<file path="src/rtl/fft_radix2_iter.sv">
// Iterative in-place radix-2 DIT FFT: loads N samples in bit-reversed order,
// runs LOG2N stages on one shared butterfly, then streams bins out in natural order.
module fft_radix2_iter #(
    parameter int unsigned WIDTH = 36,
    parameter int unsigned LOG2N = 4,
    parameter int unsigned SCALE = 1
) (
    input  logic             clock,
    input  logic             reset,
    input  logic             start,
    input  logic             in_valid,
    input  logic [WIDTH-1:0] in_data,
    output logic             in_ready,
    output logic             out_valid,
    output logic [WIDTH-1:0] out_data,
    input  logic             out_ready,
    output logic             busy,
    output logic             done,
    output logic             ovf
);
    localparam int unsigned H  = WIDTH / 2;
    localparam int unsigned N  = 1 << LOG2N;
    localparam int unsigned AW = LOG2N;
    localparam int unsigned JW = LOG2N - 1;
    localparam int unsigned SW = $clog2(LOG2N);
    localparam int unsigned PW = 2 * H + 1;
    // One guard bit beyond the minimum so |W*B| up to sqrt(2) cannot wrap.
    localparam int unsigned XW = H + 2;
    localparam real         PI = 3.14159265358979323846;
    localparam longint      MAXQ = (longint'(1) << (H - 1)) - 1;
    localparam logic signed [XW-1:0] MAXV = XW'(MAXQ);
    localparam logic signed [XW-1:0] MINV = XW'(-MAXQ - 1);
    localparam logic signed [PW-1:0] RND  = PW'(longint'(1) << (H - 2));

    typedef enum logic [1:0] {IDLE, LOAD, COMPUTE, UNLOAD} state_t;

    state_t          state;
    logic [AW-1:0]   k;
    logic [AW-1:0]   m;
    logic [JW-1:0]   j;
    logic [SW-1:0]   s;
    logic [WIDTH-1:0] mem    [N];
    logic [WIDTH-1:0] tw_rom [N/2];

    function automatic real taylor(input real x, input bit want_sin);
        real term;
        real acc;
        term = want_sin ? x : 1.0;
        acc  = term;
        for (int i = 1; i < 24; i++) begin
            if (want_sin) term = -term * x * x / real'((2 * i) * (2 * i + 1));
            else          term = -term * x * x / real'((2 * i - 1) * (2 * i));
            acc = acc + term;
        end
        return acc;
    endfunction

    // Round to nearest Q1.(H-1); +1.0 clamps to the largest positive code.
    function automatic logic [H-1:0] quant(input real v);
        real    sc;
        longint r;
        sc = v * real'(longint'(1) << (H - 1));
        r  = (sc >= 0.0) ? longint'($rtoi(sc + 0.5)) : -longint'($rtoi(0.5 - sc));
        if (r > MAXQ)      r = MAXQ;
        if (r < -MAXQ - 1) r = -MAXQ - 1;
        return H'(r);
    endfunction

    for (genvar t = 0; t < N / 2; t++) begin : g_tw
        localparam real ANG = 2.0 * PI * real'(t) / real'(N);
        localparam logic [WIDTH-1:0] TW = {quant(taylor(ANG, 1'b0)), quant(-taylor(ANG, 1'b1))};
        assign tw_rom[t] = TW;
    end

    function automatic logic [AW-1:0] bitrev(input logic [AW-1:0] v);
        logic [AW-1:0] r;
        for (int i = 0; i < AW; i++) r[i] = v[AW-1-i];
        return r;
    endfunction

    // Optional halving with round-half-up, then saturate; MSB of the result flags saturation.
    function automatic logic [H:0] post(input logic signed [XW-1:0] v);
        logic signed [XW-1:0] t;
        logic                 sat;
        t = v;
        if (SCALE != 0) begin
            t = v + XW'(1);
            t = t >>> 1;
        end
        sat = 1'b0;
        if (t > MAXV) begin
            t   = MAXV;
            sat = 1'b1;
        end else if (t < MINV) begin
            t   = MINV;
            sat = 1'b1;
        end
        return {sat, H'(t)};
    endfunction

    logic [AW-1:0] jx, span_mask, addr_a, addr_b, rd_addr;
    logic [JW-1:0] tw_idx;
    logic          load_hs;

    always_comb begin
        jx        = AW'(j);
        span_mask = AW'((1 << s) - 1);
        addr_a    = ((jx >> s) << (32'(s) + 1)) | (jx & span_mask);
        addr_b    = addr_a | AW'(1 << s);
        tw_idx    = JW'((jx & span_mask) << (LOG2N - 1 - 32'(s)));
        rd_addr   = addr_a;
        if (state == UNLOAD) rd_addr = out_valid ? m + AW'(1) : m;
        load_hs   = in_ready && in_valid;
    end

    logic [WIDTH-1:0]      word_a, word_b, tw;
    logic signed [H-1:0]   ar, ai, br, bi, wr, wi;
    logic signed [PW-1:0]  p_rr, p_ii, p_ri, p_ir, pr, pi;
    logic signed [XW-1:0]  wbr, wbi, ax_r, ax_i;
    logic signed [H-1:0]   top_r, top_i, bot_r, bot_i;
    logic                  sat_tr, sat_ti, sat_br, sat_bi, bf_sat;

    // Shared butterfly: full-precision W*B, rounded back to Q1, then add/sub.
    always_comb begin
        word_a = mem[rd_addr];
        word_b = mem[addr_b];
        tw     = tw_rom[tw_idx];
        ar     = word_a[WIDTH-1:H];
        ai     = word_a[H-1:0];
        br     = word_b[WIDTH-1:H];
        bi     = word_b[H-1:0];
        wr     = tw[WIDTH-1:H];
        wi     = tw[H-1:0];
        p_rr   = PW'(br) * PW'(wr);
        p_ii   = PW'(bi) * PW'(wi);
        p_ri   = PW'(br) * PW'(wi);
        p_ir   = PW'(bi) * PW'(wr);
        pr     = p_rr - p_ii + RND;
        pi     = p_ri + p_ir + RND;
        wbr    = XW'(pr >>> (H - 1));
        wbi    = XW'(pi >>> (H - 1));
        ax_r   = XW'(ar);
        ax_i   = XW'(ai);
        {sat_tr, top_r} = post(ax_r + wbr);
        {sat_ti, top_i} = post(ax_i + wbi);
        {sat_br, bot_r} = post(ax_r - wbr);
        {sat_bi, bot_i} = post(ax_i - wbi);
        bf_sat = sat_tr | sat_ti | sat_br | sat_bi;
    end

    // Sample store: loader writes bit-reversed, butterfly writes both legs in place.
    always_ff @(posedge clock) begin
        if (load_hs) begin
            mem[bitrev(k)] <= in_data;
        end else if (state == COMPUTE) begin
            mem[addr_a] <= {top_r, top_i};
            mem[addr_b] <= {bot_r, bot_i};
        end
    end

    always_ff @(posedge clock or negedge reset) begin
        if (!reset) begin
            state     <= IDLE;
            k         <= '0;
            m         <= '0;
            j         <= '0;
            s         <= '0;
            in_ready  <= 1'b0;
            out_valid <= 1'b0;
            out_data  <= '0;
            busy      <= 1'b0;
            done      <= 1'b0;
            ovf       <= 1'b0;
        end else begin
            done <= 1'b0;
            unique case (state)
                IDLE: begin
                    if (start) begin
                        state    <= LOAD;
                        in_ready <= 1'b1;
                        busy     <= 1'b1;
                        ovf      <= 1'b0;
                        k        <= '0;
                    end
                end
                LOAD: begin
                    if (load_hs) begin
                        k <= k + AW'(1);
                        if (k == AW'(N - 1)) begin
                            state    <= COMPUTE;
                            in_ready <= 1'b0;
                            s        <= '0;
                            j        <= '0;
                        end
                    end
                end
                COMPUTE: begin
                    if (bf_sat) ovf <= 1'b1;
                    j <= j + JW'(1);
                    if (j == JW'(N / 2 - 1)) begin
                        if (s == SW'(LOG2N - 1)) begin
                            state <= UNLOAD;
                            m     <= '0;
                        end else begin
                            s <= s + SW'(1);
                        end
                    end
                end
                UNLOAD: begin
                    // First UNLOAD cycle fetches bin 0 once the last butterfly has landed.
                    if (!out_valid) begin
                        out_valid <= 1'b1;
                        out_data  <= word_a;
                    end else if (out_ready) begin
                        if (m == AW'(N - 1)) begin
                            out_valid <= 1'b0;
                            done      <= 1'b1;
                            busy      <= 1'b0;
                            state     <= IDLE;
                        end else begin
                            m        <= m + AW'(1);
                            out_data <= word_a;
                        end
                    end
                end
                default: state <= IDLE;
            endcase
        end
    end
endmodule
</file>
<file path="config.mk">
export PLATFORM = asap7
export DESIGN_NAME = fft_radix2_iter
export DESIGN_NICKNAME = d
export VERILOG_FILES = /design/src/rtl/fft_radix2_iter.sv
export SDC_FILE = /design/constraint.sdc
export NUM_CORES = 2
export LEC_CHECK = 0
export BUFFER_PORTS_ARGS = -buffer_cell BUFx2_ASAP7_75t_R
export CAP_MARGIN = 30
export CORE_UTILIZATION = 60
export CORNER = BC
export DETAILED_ROUTE_END_ITERATION = 12
export GPL_ROUTABILITY_DRIVEN = 0
export PLACE_DENSITY = 0.79
export SETUP_SLACK_MARGIN = 10.0
export SYNTH_ARGS = -nofsm -noshare
export SYNTH_HDL_FRONTEND = slang
export SYNTH_SLANG_ARGS = --single-unit
export TNS_END_PERCENT = 30
</file>
<file path="constraint.sdc">
# times in ps, capacitances in fF
create_clock -name clock -period 3380 [get_ports clock]
set_input_delay 507 -clock clock [delete_from_list [all_inputs] [get_ports clock]]
set_output_delay 507 -clock clock [all_outputs]
set_load 5 [all_outputs]
</file>
**Yosys cells after proc, flatten, opt, wreduce, memory -nomap -nowiden**

Memories as Yosys holds them, arrays and structs flattened.
Cells that the tools add are included.

- Register bits: 56
- Memory bits (writable): 576
- Memory bits (read-only): 288
- Word-level logic and storage cells: 168
- Memories: 2

Memory list:

| memory | words | width | read ports | clocked after Yosys merged registers in | wr ports | line | RTL |
|---|---|---|---|---|---|---|---|
| mem | 16 | 36 | 2 | 0 | 2 | 42 | `logic [WIDTH-1:0] mem [N];` |
| (name not given) | 8 | 36 | 1 | 0 | 0 | 127 | `tw = tw_rom[tw_idx];` |

- Add/sub/neg operators: 19
- Multiply operators: 4
- Order comparisons: 9
- Equality and inequality tests: 20
- Shift-type cells: 4
- Mux-type cells: 75
- Bitwise operators: 7
- Reductions and logical operators: 17

Operator list:

| kind | count |
|---|---|
| $mux W36 | 6 |
| $mul A18 B18 Y36 | 4 |
| $mux W18 | 8 |
| $add A20 B2 Y20 const B | 4 |
| $gt A19 B18 Y1 const B | 4 |
| $lt A19 B18 Y1 const B | 4 |
| $add A37 B18 Y37 const B | 2 |
| $add A18 B20 Y20 | 2 |
| $mux W4 | 10 |
| $sub A18 B20 Y20 | 2 |
| $add A36 B36 Y37 | 1 |
| $sub A36 B36 Y37 | 1 |
| $reduce_or A36 Y1 | 1 |
| $shl A4 B32 Y3 | 1 |
| $mux W1 | 29 |
| $mux W2 | 12 |
| $ne A2 B2 Y1 const B | 9 |
| $pmux W4 S2 | 2 |
| $reduce_and A3 Y1 | 4 |
| $reduce_and A5 Y1 | 2 |
| $reduce_bool A2 Y1 | 5 |
| $add A4 B1 Y4 const B | 2 |
| $eq A4 B4 Y1 const B | 2 |
| $ne A2 B1 Y1 const B | 4 |
| 26 further kinds | 34 |

**Logic depth before layout (Yosys ltp)**

- Depth in word-level cells: 21
- Gate-level depth with buffers: 65
- Mapped depth without buffers: 52

**Worst setup path before layout**

No wires, ideal clock.

- Kind: register to register
- From: reg s[1]
- To: mem mem[10][31]
- Library setup time: 9.2 ps
- Data arrival time: 1437.0 ps
- Required time: 3370.8 ps
- Path slack: 1933.7 ps
- Cell stages (with the launch flop): 60
- Path buffers: 15
- Cell sequence: DFFASRHQNx1 -> BUFx4f -> NAND2x1 -> NAND2x1 -> BUFx2 -> BUFx2 -> BUFx2 -> BUFx2 -> BUFx2 -> BUFx2 -> BUFx2 -> BUFx2 -> BUFx2 -> AO21x1 -> OA21x2 -> OA21x2 -> OA211x2 -> BUFx2 -> [... 24 more ...] -> XNOR2x2 -> FAx1 -> INVx1 -> MAJx2 -> AND4x1 -> OA222x2 -> AOI22x1 -> AO21x1 -> AO221x1 -> OA211x2 -> OR5x1 -> OA211x2 -> OR3x1 -> AND2x2 -> BUFx3 -> AO21x2 -> BUFx3 -> AO221x1

RTL lines:

| element | line | RTL |
|---|---|---|
| start: declaration | 41 | `logic [SW-1:0] s;` |
| start signal: assignment | 205 | `s <= s + SW'(1);` |
| end: declaration | 42 |  |

==> results.py <==
metrics = {
    "status": {
        "status": "finished with violations",
        "violations": "slew limit",
    },
    "worst_setup_path": {
        "crit_family": "adder cells",
        "r2r-end": "mem[14][12]",
        "crit_required_ps": 3439,
        "start_kind": "flip-flop",
        "slowest_delay_ps": 119,
        "cp-end-kind": "flip-flop",
        "crit_top_cell": "FAx1",
        "worst-path-buf-inv": 11,
        "arrival_ps": 1842,
        "r2r_start": "s[1]",
        "cp_slowest_cell": "DFFASRHQNx1",
        "r2r_setup_slack_ps": 1596,
        "worstPathMaxFanout": 77,
        "r2r_cells": 49,
        "worstSetupPathType": "flip-flop to flip-flop",
    },
    "synth": {
        "synth_seq_area_share": 0.147,
        "netlist_instances": 11200,
        "synth_top_cell_area_share": 0.166,
        "ys_top_cells_by_area": "FAx1 (17%), DFFHQNx1 (13%), XNOR2x2 (7.4%), AO221x1 (7.3%), INVx1 (6.6%)",
        "yosysUniqueCellTypes": 53,
        "synth_top_cell_by_area": "FAx1",
        "ys.flop_type": "DFFHQNx1",
        "postSynthAreaPerCell_um2": 0.115,
        "synth_seq_cells": 632,
        "async_reset_ff_frac": 0.0886,
        "yosysWarnings": 1,
        "syn_area_um2": 1290,
    },
    "clock_network": {
        "clock-sinks": 632,
        "cts_max_path_buffers": 3,
        "cts_setup_buffers": 0,
        "h-tree-depth": 1,
        "ctsHoldBuffers": 0,
        "cts.repair.resized": 0,
        "clk_pin_slew_worst_paths_ps": 16,
        "worstSkewPairLatency_ps": 76,
        "root_buffer": "BUFx16f",
        "cts_tree": "done",
        "cts_buffers": 30,
    },
    "placed_design": {
        "io_buffers": 81,
        "placed_cell_area_um2": 1250,
        "place_hpwl_um": 27500,
    },
    "die": {
        "core_um2": 2130,
        "num_rows": 171,
        "die-height_um": 48.3,
        "die_area_um2": 2330,
        "io_pins": 82,
        "start_util": 0.603,
        "die_w_um": 48.3,
    },
    "route": {
        "wire_per_inst_um": 3.66,
        "finalWirelength_um": 40500,
        "num_vias": 105000,
        "vias_per_cell": 9.52,
        "ant_nets": 0,
        "route.m4.wl_um": 8100,
        "dr_wl_m3_um": 19700,
        "drtPass1Iterations": 8,
        "drt-m2-wl_um": 9940,
        "drc_errors": 0,
        "dr.first_iter.drc_count": 3434,
    },
    "grt": {
        "grt_pass1_vias": 93200,
        "grtUsageTotal": 0.201,
        "grt_pass1_wl_um": 57500,
        "grt-ovfl-total": 0,
        "grt_start_max_net_pins": 131,
    },
    "timing": {
        "max_freq_mhz": 561,
        "min_period_ps": 1784,
        "post-route-period-util": 0.528,
        "slew_headroom": -0.214,
        "skew_ps": 12.0,
        "setup_violations": 0,
        "drv_slew": 43,
        "rsz0062_at_grt": "false",
        "tightest_slew_ps": 389,
        "timing.final.hold_violations": 0,
        "finalSetupTns_ps": 0,
    },
    "job": {
        "cap_violations": 0,
    },
    "final_layout": {
        "layout_common_cells": "INVx1 (1938), FAx1 (1044), NOR2x1 (933), AO21x1 (762), AO221x1 (640)",
        "antenna_cells": 0,
        "final_area_um2": 1270,
        "fin_nets": 11700,
        "layout_commonest_cell": "INVx1",
        "area_growth_pct": -1.11,
        "fillers": 10600,
        "drive_gt1_frac": 0.265,
    },
    "worst_hold_path": {
        "hp-class": "flip-flop to flip-flop",
        "min_to": "mem[0][18]",
        "hold_depth": 1,
        "min_from": "mem[0][18]",
    },
}
-- metal layers --
layer | up-vias | part of all wire | track usage
M7 | - | 0.00057 | 0.000827
M6 | 10 | 0.0024 | 0.000580
M5 | 99 | 0.066 | 0.0751
M4 | 1915 | 0.20 | 0.0814
M3 | 12900 | 0.49 | 0.419
M2 | 57200 | 0.25 | 0.409
M1 | 33400 | - | -
-- worst max-delay path by stage --
stage	startpoint	endpoint	slack [ps]	depth (start not counted)
final	s[1]	mem[14][12]	1596	49
after floorplan	s[1]	mem[10][31]	1934	59
after global routing	s[1]	mem[2][3]	1587	49
after global placement	s[1]	mem[1][12]	1707	48
after detailed placement	s[1]	mem[2][3]	1693	48
after CTS	s[1]	mem[11][12]	1687	48
-- synthesized netlist by cell type (7+ instances only) --
cell type    instances
OA31x2              12
NAND2x1            358
XOR2x2             203
AOI21x1             68
AND2x2             449
OR4x1               37
OR2x2              382
INVx1             1938
OA21x2             360
AO31x2               7
AO221x1            640
OR5x1                8
DFFASRHQNx1         56
XNOR2x2            596
AO21x2              10
AO222x2             11
AOI22x1             24
AND4x1              49
AO32x1              58
OA211x2            254
DFFHQNx1           576
NOR3x1              17
OAI22x1             72
NOR2x1             933
AND3x1             632
OAI21x1            104
NAND3x1             13
OA22x2              29
AO211x2             13
MAJx2              210
AO21x1             762
OR3x1              330
BUFx3               26
FAx1              1044
AO22x1              24
BUFx2              834
BUFx6f              11
AOI211x1            18
-- sequential cells by signal, summed over array words and instances (netlist names), 2 cells and up --
signal    flops
mem         576
m             4
k             4
state         2
s             2
out_data     36
j             3
-- kinds of logic after synthesis --
logic type,after synthesis,share of synthesized area
flops,632,0.147
xor+xnor,803,0.100
simple gates,3223,0.223
other cells,1,0.0000340
fa+ha+maj,1254,0.187
buf+inv,2816,0.117
compound gates,2484,0.226
-- metrics by stage --
step	hold WS [ps]	setup WS, ps	instances	util
floorplan	38.4	1934	11300	-
global placement	39.8	1707	11000	0.587
detailed placement	41.0	1693	11000	0.587
CTS	41.3	1687	11100	0.595
global route	42.5	1587	11100	0.596
finish	41.7	1596	11100	0.596
-- area by class of cell --
type	count	area, um^2	area share
tap	428	12.5	0.00981
clock buffer	39	15.2	0.0119
tie	56	2.45	0.00193
sequential	632	189	0.149
inverter	1942	85.0	0.0668
timing repair buffer	192	18.3	0.0144
clock inverter	15	1.87	0.00147
multi-input combinational	7764	948	0.745
Power is left out: the tool's default activity adds up to more than one toggle a clock period on the data nets, which glitch-free logic cannot reach.
